## config.mk

```make
export PLATFORM = ihp-sg13g2
export DESIGN_NAME = cmp_share_arbiter
export DESIGN_NICKNAME = d
export VERILOG_FILES = /design/src/rtl/cmp_share_arbiter.sv
export SDC_FILE = /design/constraint.sdc
export NUM_CORES = 1
export LEC_CHECK = 0
export ABC_CLOCK_PERIOD_IN_PS = 1000
export BUFFER_PORTS_ARGS = -buffer_cell sg13g2_buf_2
export CORE_ASPECT_RATIO = 0.6
export CORE_UTILIZATION = 44
export DETAILED_ROUTE_END_ITERATION = 6
export PLACE_DENSITY_LB_ADDON = 0.15
export SYNTH_ARGS = -nofsm -noshare
export SYNTH_HDL_FRONTEND = slang
export SYNTH_SLANG_ARGS = --single-unit
```

## constraint.sdc

```tcl
create_clock -name clk -period 1 [get_ports clk]
set_input_delay 0.2 -clock clk [delete_from_list [all_inputs] [get_ports clk]]
set_output_delay 0.2 -clock clk [all_outputs]
set_load 0.01 [all_outputs]
```

## src/rtl/cmp_share_arbiter.sv

```systemverilog
// cmp_share_arbiter
// Time-shares a single external param_comparator among NUM_REQ requesters.
// A round-robin arbiter picks one valid request in IDLE, the winning operand
// pair is registered and presented to the comparator for one COMPARE cycle,
// and the sampled Equal/Greater/Less flags are returned as a tagged response
// that waits in RESPOND until the consumer accepts it.
//
// Handshakes: a transfer happens on a rising clk edge where valid and ready
// are both high. req_ready is one-hot (or zero) and only ever high in IDLE,
// so at most one request is accepted per edge. rsp_valid stays high with
// rsp_id/rsp_* stable until rsp_ready is seen high at an edge.
//
// Optional build macro: CMP_RESULT_CHECK_EN. When defined, the comparator
// result is cross-checked against a local unsigned compare during COMPARE and
// any disagreement (or a non-one-hot result) sets the sticky cmp_err flag.
// When undefined, cmp_err is tied low and no check logic exists.
//
// dbg_state exposes the FSM state (0=IDLE, 1=COMPARE, 2=RESPOND) for
// observation; it carries no functional meaning for the requesters.

module cmp_share_arbiter #(
  parameter int WIDTH   = 8,
  parameter int NUM_REQ = 4,
  parameter int ID_W    = $clog2(NUM_REQ)
) (
  input  logic                     clk,
  input  logic                     rst_n,
  input  logic [NUM_REQ-1:0]       req_valid,
  output logic [NUM_REQ-1:0]       req_ready,
  input  logic [NUM_REQ*WIDTH-1:0] req_a,
  input  logic [NUM_REQ*WIDTH-1:0] req_b,
  output logic [WIDTH-1:0]         cmp_a,
  output logic [WIDTH-1:0]         cmp_b,
  input  logic                     cmp_equal,
  input  logic                     cmp_greater,
  input  logic                     cmp_less,
  output logic                     rsp_valid,
  input  logic                     rsp_ready,
  output logic [ID_W-1:0]          rsp_id,
  output logic                     rsp_equal,
  output logic                     rsp_greater,
  output logic                     rsp_less,
  output logic                     cmp_err,
  output logic [1:0]               dbg_state
);

  localparam logic [1:0] IDLE    = 2'd0;
  localparam logic [1:0] COMPARE = 2'd1;
  localparam logic [1:0] RESPOND = 2'd2;

  logic [1:0]       state;
  logic [ID_W-1:0]  rr_ptr;
  logic [ID_W-1:0]  gnt_id;
  logic [WIDTH-1:0] op_a;
  logic [WIDTH-1:0] op_b;

  // Arbitration results (combinational)
  logic             found;
  logic [ID_W-1:0]  winner;
  logic [ID_W:0]    cand_sum;
  logic [ID_W-1:0]  cand;
  logic             cand_valid;
  logic [WIDTH-1:0] win_a;
  logic [WIDTH-1:0] win_b;
  logic [ID_W-1:0]  next_ptr;

  // Round-robin search: first valid requester at or above rr_ptr, with wrap
  always_comb begin
    found      = 1'b0;
    winner     = '0;
    cand_sum   = '0;
    cand       = '0;
    cand_valid = 1'b0;
    for (int k = 0; k < NUM_REQ; k++) begin
      cand_sum = {1'b0, rr_ptr} + (ID_W+1)'(k);
      if (cand_sum >= (ID_W+1)'(NUM_REQ)) begin
        cand_sum = cand_sum - (ID_W+1)'(NUM_REQ);
      end
      cand = cand_sum[ID_W-1:0];
      // Constant-index lookup keeps the select legal for any NUM_REQ
      cand_valid = 1'b0;
      for (int i = 0; i < NUM_REQ; i++) begin
        if (cand == ID_W'(i)) begin
          cand_valid = req_valid[i];
        end
      end
      if (!found && cand_valid) begin
        found  = 1'b1;
        winner = cand;
      end
    end
  end

  // Operand mux for the winning requester
  always_comb begin
    win_a = '0;
    win_b = '0;
    for (int i = 0; i < NUM_REQ; i++) begin
      if (winner == ID_W'(i)) begin
        win_a = req_a[i*WIDTH +: WIDTH];
        win_b = req_b[i*WIDTH +: WIDTH];
      end
    end
  end

  // Pointer moves one past the winner so the winner has lowest priority next
  always_comb begin
    if (winner == ID_W'(NUM_REQ-1)) begin
      next_ptr = '0;
    end else begin
      next_ptr = winner + 1'b1;
    end
  end

  // One-hot accept only in IDLE and only out of reset
  always_comb begin
    req_ready = '0;
    if (rst_n && (state == IDLE) && found) begin
      for (int i = 0; i < NUM_REQ; i++) begin
        if (winner == ID_W'(i)) begin
          req_ready[i] = 1'b1;
        end
      end
    end
  end

  // Operand registers feed the comparator directly; they only change on an
  // accept, so the comparator inputs hold their last value outside COMPARE.
  assign cmp_a     = op_a;
  assign cmp_b     = op_b;
  assign dbg_state = state;

  // Main FSM: accept, compare, hold response until consumed
  always_ff @(posedge clk) begin
    if (!rst_n) begin
      state       <= IDLE;
      rr_ptr      <= '0;
      gnt_id      <= '0;
      op_a        <= '0;
      op_b        <= '0;
      rsp_valid   <= 1'b0;
      rsp_id      <= '0;
      rsp_equal   <= 1'b0;
      rsp_greater <= 1'b0;
      rsp_less    <= 1'b0;
    end else begin
      case (state)
        IDLE: begin
          if (found) begin
            op_a   <= win_a;
            op_b   <= win_b;
            gnt_id <= winner;
            rr_ptr <= next_ptr;
            state  <= COMPARE;
          end
        end
        COMPARE: begin
          // Comparator flags are forwarded untouched, even if not one-hot
          rsp_equal   <= cmp_equal;
          rsp_greater <= cmp_greater;
          rsp_less    <= cmp_less;
          rsp_id      <= gnt_id;
          rsp_valid   <= 1'b1;
          state       <= RESPOND;
        end
        RESPOND: begin
          if (rsp_ready) begin
            rsp_valid <= 1'b0;
            state     <= IDLE;
          end
        end
        default: begin
          state     <= IDLE;
          rsp_valid <= 1'b0;
        end
      endcase
    end
  end

`ifdef CMP_RESULT_CHECK_EN
  logic loc_eq;
  logic loc_gt;
  logic loc_lt;
  logic res_onehot;
  logic chk_bad;

  // Local unsigned reference compare of the registered operands
  always_comb begin
    loc_eq     = (op_a == op_b);
    loc_gt     = (op_a >  op_b);
    loc_lt     = (op_a <  op_b);
    res_onehot = ({cmp_equal, cmp_greater, cmp_less} == 3'b100) ||
                 ({cmp_equal, cmp_greater, cmp_less} == 3'b010) ||
                 ({cmp_equal, cmp_greater, cmp_less} == 3'b001);
    chk_bad    = (loc_eq != cmp_equal) || (loc_gt != cmp_greater) ||
                 (loc_lt != cmp_less) || !res_onehot;
  end

  // Sticky error flag, cleared only by reset
  always_ff @(posedge clk) begin
    if (!rst_n) begin
      cmp_err <= 1'b0;
    end else if ((state == COMPARE) && chk_bad) begin
      cmp_err <= 1'b1;
    end
  end
`else
  assign cmp_err = 1'b0;
`endif

endmodule
```

# Word level (Yosys, flattened, before mapping)
# Index checks and enable logic that the tools add are counted.
# Widths: inputs -> output; s select.
# word_totals
input_bits	74
rom_bits	0
latch_bits	0
out_inout_bits	29
wordCells	106
n_memories	0
reg_bits	28
ram_bits	0
# classes
multipliers	0
n_bitwise	1
n_eq_ne	19
mux	47
reduce_logical	17
div	0
addsub	8
shift	0
magnitude_cmp	4
# op_table
operator	n
$mux 8	8
$mux 1	25
$eq 2x2->1 const B	11
$mux 2	11
$eq 2x1->1 const B	6
$logic_not 2->1	6
$ge 3x3->1 const B	3
$sub 2x1->2 const B	4
$add 2x2->3 const B	2
$pmux 2 s3	1
$reduce_and 2->1	3
$logic_and 1x1->1	5
$mux 4	1
$ne 2x2->1 const B	2
$add 2x1->3 const B	1
$ge 2x3->1 const B	1
$logic_not 1->1	3
$pmux 1 s3	1
$add 2x1->2 const B	1
$not 1->1	1

# Longest topological paths before layout
# Gate-level depths: netlist of run 1.
# logic_depth
ltp_word	22
depth_mapped	7
ltp_nobuf	5

# Worst setup path before layout of run 1
# No wires, ideal clock.
# synth_path
path_type	register to output
from	reg rr_ptr[1]
to	out req_ready[3]
required_time_ps	800
setup_slack_ps	-51
t_arrival_ps	851
n_path_buf	2
path_stages_with_launch	7
cell_sequence	dfrbpq_1 -> buf_8 -> nand2b_1 -> nand2_1 -> a221oi_1 -> buf_2 -> nor2b_1
# synth_via
elab_chain_cells	20
word_cells_on_any_way	65
classes_between	add/sub (7); order compare (4); eq/ne (13); mux (30); reduce/logical (11)
# synth_lines
element	line_no	source
start: declaration	52	logic [ID_W-1:0] rr_ptr;
start signal: assignment	153	rr_ptr <= next_ptr;
branches (longest 19 deep; another with $add 2x1->3)	n/a	
$mux 4 *	118	if (rst_n && (state == IDLE) && found) begin
end: declaration	29	output logic [NUM_REQ-1:0] req_ready,
# Every way passes the cells marked *.

# Worst setup path in the final report of run 1
# layout_path
from	reg rr_ptr[1]
to	out req_ready[2]
# The elaborated chain is that of the path after synthesis.

==> impl_metrics.py, run 1 <==
metrics = {
    "finish": {
        "fin_util_pct": 67.61,
        "final.fill_count": 433,
        "drive_gt1_share_pct": 38.42,
        "seqCellArea_sq_mm": 0.001375,
        "area_growth_pct": 49.26,
        "instances_no_fill": 419,
        "nets": 493,
        "diodes": 0,
        "multi_input_area_sq_mm": 0.001735,
    },
    "critical_path": {
        "cp-start-kind": "flip-flop",
        "worst_ep_required_time_ns": 0.80,
        "r2r_start": "rr_ptr[1]$_SDFFE_PN0P_",
        "slowest_delay_ns": 0.23,
        "worst_ep_arrival_time_ns": 1.04,
        "cp_num_buf_inv": 2,
        "rr_worst_depth": 9,
        "critPathKind": "flip-flop to primary output",
        "cp-endpoint": "req_ready[2]",
        "r2r_slack_ns": -0.22,
        "crit_family": "flip-flops",
        "timing.rr.end": "cmp_b[5]$_SDFFE_PN0P_",
        "cp-end-kind": "primary output",
        "worstPathMaxFanout": 6,
        "path_cells": "buf_8, nand2b_1, a21o_1, a21oi_2, nor2b_1, buf_2",
        "cp_slowest_cell": "dfrbpq_2",
        "cp-startpoint": "rr_ptr[1]$_SDFFE_PN0P_",
        "crit_cells": 6,
    },
    "detailed_routing": {
        "firstDrtPassIters": 4,
        "wl_metal3_um": 4834,
        "wl_per_cell_um": 23.68,
        "wl_metal4_um": 38,
        "wl_metal2_um": 5048,
        "vias_per_cell": 5.286,
        "top_layer": "Metal4",
        "route.detailed.drc": 0,
        "drt_iter0_drc": 91,
        "route.antenna.remaining_nets": 0,
        "finalWirelength_um": 9921,
        "vias": 2215,
    },
    "clocking": {
        "h-tree-depth": 2,
        "cts_num_sinks": 28,
        "clock_tree.root_cell": "buf_4",
        "cts_tree": "done",
        "cts_made_buffers": 5,
        "ctsLongestPathBuffers": 2,
        "postCtsHoldBufs": 0,
        "path_clk_slew_ns": 0.05,
        "clock_latency_ns": 0.20,
    },
    "grt": {
        "grt_pass1_wl_um": 15030,
        "grt_pass1_vias": 2328,
        "track_usage_pct": 8.363,
        "grt_remaining_overflow": 0,
        "grt_start_max_net_pins": 9,
        "antenna_found_initial": 0,
    },
    "floorplanning": {
        "die_area_sq_mm": 0.01584,
        "io_pins": 103,
        "n_tap_cell": 0,
        "die_w_um": 151.2,
        "initial_core_util_pct": 45.30,
        "coreArea_sq_mm": 0.007871,
        "num_rows": 18,
        "fp.dieH_um": 104.7,
    },
    "sta": {
        "fin_skew_ns": 0.005930,
        "fmax_ghz": 0.8069,
        "setup_viol": 24,
        "worst_pin_slew_ns": 0.2538,
        "whs_ns": 0.2013,
        "tns_ns": -4.245,
        "final_hold_viol_count": 0,
        "layout_setup_ws_ns": -0.2393,
        "rsz0062_at_grt": "yes",
        "period_share_pct": 123.9,
        "fanout_violations": 0,
        "post-route-min-period_ns": 1.239,
        "max_slew_margin_pct": 89.88,
        "report.final.slew_viol_count": 0,
    },
    "place": {
        "place_inst": 403,
        "port_buffers": 101,
        "dpl.hpwl_um": 8191,
        "finalWeightedCongestion": 0.5756,
    },
    "hold_path": {
        "holdCritPathClass": "input port to flip-flop",
    },
    "status": {
        "status": "finished, violations left",
        "violations": "negative setup slack",
    },
    "power": {
        "power_density_mw_per_mm2": 627.4,
        "p_int_mw": 2.504,
        "power_frac_comb_pct": 33.4,
        "switching_share_pct": 25.00,
        "vdd_drop_max_v": 0.009761,
        "power_frac_clock_pct": 13.8,
        "totalPowerFinal_mw": 3.339,
        "p_switching_mw": 0.8346,
        "power.leakage_nw": 192.4,
        "seq_power_share_pct": 52.8,
    },
    "synthesis": {
        "ys_ff_latch": 28,
        "yosysWarningCount": 1,
        "syn_avg_cell_area_sq_um": 15.04,
        "syn-instance-count": 237,
        "yosysUniqueCellTypes": 31,
        "synth.area.top_cells": "dfrbpq_1 38%, o21ai_1 9.9%, a21oi_1 9.2%",
        "synth_ff_type": "dfrbpq_1",
        "syn-cell-area_sq_mm": 0.003565,
        "yosysSeqAreaShare_pct": 38.47,
        "yosys.area.top_type": "dfrbpq_1",
        "yosysTopAreaCellShare_pct": 38.47,
    },
    "flow_run": {
        "drv_cap": 0,
    },
}
## tightest hold or removal path, delay by kind of cell
kind / cells / cell delay (ns)
AND/OR/NAND/NOR: 1 / 0.07
AO/OA/AOI/OAI: 1 / 0.05
buffers and inverters: 1 / 0.06
## power groups by stage
stage | Sequential, mW | Clock [mW] | Combinational (mW)
after floorplan | 1.80 | 0 | 0.544
after global placement | 1.78 | 0 | 0.980
after detailed placement | 1.79 | 0 | 0.996
after CTS | 1.76 | 0.471 | 1.09
after global routing | 1.77 | 0.505 | 1.21
final | 1.76 | 0.462 | 1.11
## registers in the layout (all words and copies together) (netlist names)
register and cells:
cmp_a 8, rsp_valid 1, cmp_b 8, gnt_id 2, rsp_equal 1, rsp_less 1
rr_ptr 2, rsp_id 2, dbg_state 2, rsp_greater 1
## logic make-up after synthesis
family,count (synthesis),share of synthesized area [%]
DFF,28,38.47
other,2,0.4071
buffers and inverters,45,13.54
muxes,5,2.545
and+or+nand+nor,59,16.74
AOI/OAI and AO/OA,98,28.29
## routing by layer
metal   track usage [%]  up-vias
Metal1                -     1203
Metal5                0        -
Metal4                0        0
Metal3            14.67       20
Metal2            19.44      992
## Yosys cell counts (all sizes together), types with 2 or more instances
cell type  count
o21ai         39
a21oi         38
dfrbpq        28
inv           23
buf           22
a221oi        19
and3          16
nor2b         10
and2           8
nand2          8
mux2           5
nor3           4
nand2b         3
nor2           3
or3            2
## worst min path at each step
stage / endpoint / slack, ns / cells after the start / startpoint
6_report: rsp_valid$_SDFFE_PN0P_ / 0.20 / 3 / rsp_ready
5_1_grt: rsp_valid$_SDFFE_PN0P_ / 0.20 / 3 / rsp_ready
4_1_cts: rsp_valid$_SDFFE_PN0P_ / 0.20 / 3 / rsp_ready
3_5_place_dp: gnt_id[1]$_SDFFE_PN0P_ / 0.29 / 2 / gnt_id[1]$_SDFFE_PN0P_
3_3_place_gp: gnt_id[1]$_SDFFE_PN0P_ / 0.29 / 2 / gnt_id[1]$_SDFFE_PN0P_
2_1_floorplan: gnt_id[1]$_SDFFE_PN0P_ / 0.27 / 2 / gnt_id[1]$_SDFFE_PN0P_
## layout make-up
| class | count | share of cell area [%] |
|---|---|---|
| timing repair buffer | 170 | 33.41 |
| clock buffer | 7 | 1.637 |
| tie | 29 | 3.955 |
| inverter | 23 | 2.557 |
| multi-input combinational | 162 | 32.59 |
| sequential | 28 | 25.84 |
## placed cells by master, fill, tap and decap left out, types with 2 or more instances in the layout
master	count
a21oi_1	35
a21oi_2	3
a221oi_1	19
and2_1	8
and3_1	16
buf_1	33
buf_2	117
buf_4	8
buf_8	19
dfrbpq_1	26
dfrbpq_2	2
inv_1	19
inv_2	3
mux2_1	5
nand2_1	6
nand2_2	2
nand2b_1	3
nor2_1	3
nor2b_1	9
nor3_2	4
o21ai_1	39
or3_1	2
tiehi	28
## what timing repair did
action,4_1_cts,5_1_grt
pin swaps,28,17
setup buffers,9,2
setup endpoints to repair,22,24
resized for setup,18,6
## through the flow
stage	instance area [sq um]	setup slack, ns
after floorplan	3769	0.002160
after global placement	5011	-0.1808
after detailed placement	5011	-0.2422
after CTS	5280	-0.2267
after global routing	5322	-0.3334
final	5322	-0.2393
Power figures use the tool's default switching activity.
==> run 2: changes to the inputs <==
- SKIP_LAST_GASP: unset -> 1
- SLEW_MARGIN: unset -> 10
- TNS_END_PERCENT: unset -> 30
==> run 2 against run 1 <==
Against the previous run:
- the flow still finishes with violations (negative setup slack)
- hold slack better by 0.013 ns
- first-iteration DRC count is 27% lower
- final cell count is 1.9% higher
- critical path depth is 4 higher
- utilization is 2.1 points lower
- largest power group unchanged
- highest routed layer unchanged
==> impl_metrics.py, run 2 (synthesized netlist as in run 1, its figures left out) <==
metrics = {
    "critical_path": {
        "critPathKind": "flip-flop to flip-flop",
        "cp_num_buf_inv": 6,
        "worstPathMaxFanout": 8,
        "slowest_delay_ns": 0.23,
        "rr_worst_depth": 10,
        "cp-start-kind": "flip-flop",
        "crit_cells": 10,
        "path_cells": "buf_8, inv_4, buf_1, a221oi_1, buf_4, buf_1, buf_1, and3_1, o21ai_1, a21oi_1",
        "worst_ep_arrival_time_ns": 1.35,
        "cp-end-kind": "flip-flop",
        "worst_ep_required_time_ns": 1.08,
        "cp_slowest_cell": "dfrbpq_2",
        "cpMostUsedCell": "buf_1",
        "crit_family": "buffers and inverters",
    },
    "sta": {
        "setup_viol": 24,
        "fmax_ghz": 0.7898,
        "final_hold_viol_count": 0,
        "period_share_pct": 126.6,
        "fanout_violations": 0,
        "post-route-min-period_ns": 1.266,
        "worst_pin_slew_ns": 0.2454,
        "rsz0062_at_grt": "yes",
        "max_slew_margin_pct": 90.21,
        "layout_setup_ws_ns": -0.2661,
        "report.final.slew_viol_count": 0,
        "tns_ns": -5.098,
        "fin_skew_ns": 0.004224,
        "whs_ns": 0.2140,
    },
    "place": {
        "port_buffers": 101,
        "place_area_sq_mm": 0.004913,
        "dpl.hpwl_um": 8442,
        "dp_slack_ns": -0.2586,
        "finalWeightedCongestion": 0.5761,
    },
    "grt": {
        "antenna_found_initial": 0,
        "grt_start_max_net_pins": 9,
        "grt_pass1_wl_um": 15740,
        "grt_pass1_vias": 2442,
        "track_usage_pct": 8.698,
        "grt_remaining_overflow": 0,
    },
    "detailed_routing": {
        "route.antenna.remaining_nets": 0,
        "finalWirelength_um": 10180,
        "route.detailed.drc": 0,
        "vias": 2242,
        "vias_per_cell": 5.251,
        "wl_per_cell_um": 23.83,
        "drt_iter0_drc": 66,
        "firstDrtPassIters": 5,
    },
    "finish": {
        "drive_gt1_share_pct": 33.02,
        "layout_common_cells": "111 x buf_2, 56 x buf_1, 39 x o21ai_1, 36 x a21oi_1, 28 x tiehi",
        "final.fill_count": 450,
        "diodes": 0,
        "fin_util_pct": 65.54,
        "area_growth_pct": 44.68,
        "nets": 500,
        "final_area_sq_mm": 0.005158,
        "seqCellArea_sq_mm": 0.001375,
        "multi_input_area_sq_mm": 0.001709,
        "layout_commonest_cell": "buf_2",
    },
    "clocking": {
        "clock_tree.root_cell": "buf_4",
        "ctsLongestPathBuffers": 2,
        "path_clk_slew_ns": 0.06,
        "cts_made_buffers": 5,
        "cts_tree": "done",
        "cts_num_sinks": 28,
        "postCtsHoldBufs": 0,
        "h-tree-depth": 2,
        "clock_latency_ns": 0.20,
    },
    "power": {
        "switching_share_pct": 25.44,
        "power_density_mw_per_mm2": 634.1,
        "p_switching_mw": 0.8321,
        "vdd_drop_max_v": 0.01062,
        "seq_power_share_pct": 53.8,
        "power_frac_clock_pct": 14.6,
        "power.leakage_nw": 197.1,
        "power_frac_comb_pct": 31.6,
        "p_int_mw": 2.438,
    },
    "floorplanning": {
        "n_tap_cell": 0,
        "coreArea_sq_mm": 0.007871,
        "die_w_um": 151.2,
        "io_pins": 103,
        "num_rows": 18,
        "fp.dieH_um": 104.7,
        "die_area_sq_mm": 0.01584,
        "initial_core_util_pct": 45.30,
    },
    "status": {
        "violations": "negative setup slack",
        "status": "finished, violations left",
    },
    "hold_path": {
        "hold_depth": 3,
        "holdCritPathClass": "input port to flip-flop",
    },
    "flow_run": {
        "drv_cap": 0,
    },
}
## run 2: changes by cell type in the layout (fill, tap and decap cells not counted), moves of 3 or more
cell | before | now
buf_1 | 33 | 56
buf_4 | 8 | 12
nor3_2 | 4 | 1
buf_2 | 117 | 111
buf_8 | 19 | 6
nor3_1 | 0 | 3
## run 2: routing by layer
metal	routed length [um]	part of all wire, %	vias to the layer above	track usage, %
Metal3	4946	49	43	14.97
Metal4	128	1.3	0	0
Metal1	-	-	1218	-
Metal5	0	0	-	0
Metal2	5102	50	981	20.62
## run 2: what timing repair did
item / 4_1_cts / 5_1_grt
setup buffers: 9 / 7
pin swaps: 4 / 5
gates resized for setup: 4 / 4
endpoints found under the setup margin: 23 / 24
## run 2: worst paths after layout
path / from / slack (ns) / to
hold reg to reg: gnt_id[1]$_SDFFE_PN0P_ / 0.30 / gnt_id[1]$_SDFFE_PN0P_
setup / recovery: rr_ptr[1]$_SDFFE_PN0P_ / -0.27 / cmp_a[6]$_SDFFE_PN0P_
hold / removal: rsp_ready / 0.21 / rsp_valid$_SDFFE_PN0P_
setup reg to reg: rr_ptr[1]$_SDFFE_PN0P_ / -0.27 / cmp_a[6]$_SDFFE_PN0P_
## run 2: power groups by stage
| stage | registers (mW) | clock network [mW] | logic, mW |
|---|---|---|---|
| 6_report | 1.76 | 0.477 | 1.03 |
| 5_1_grt | 1.77 | 0.538 | 1.13 |
| 4_1_cts | 1.76 | 0.490 | 0.996 |
| 3_5_place_dp | 1.79 | 0 | 0.962 |
| 3_3_place_gp | 1.78 | 0 | 0.939 |
| 2_1_floorplan | 1.80 | 0 | 0.544 |
## run 2: final cells by class
cell class	count	area share, %
multi-input combinational	162	33.13
timing repair buffer	177	31.69
sequential	28	26.66
tie	29	4.080
inverter	23	2.603
clock buffer	8	1.829
## run 2: worst reg2reg max path, stage delays in order, from the launching register on
cell and delay (ns):
dfrbpq_2 0.23, buf_8 0.09, inv_4 0.02, buf_1 0.06
a221oi_1 0.14, buf_4 0.16, buf_1 0.08, buf_1 0.09
and3_1 0.13, o21ai_1 0.07, a21oi_1 0.08
## run 2: metrics by stage
stage | cells | total power, mW
after detailed placement | 404 | 2.748
after global routing | 427 | 3.440
final | 427 | 3.271
after global placement | 404 | 2.720
after CTS | 420 | 3.245
after floorplan | 264 | 2.343
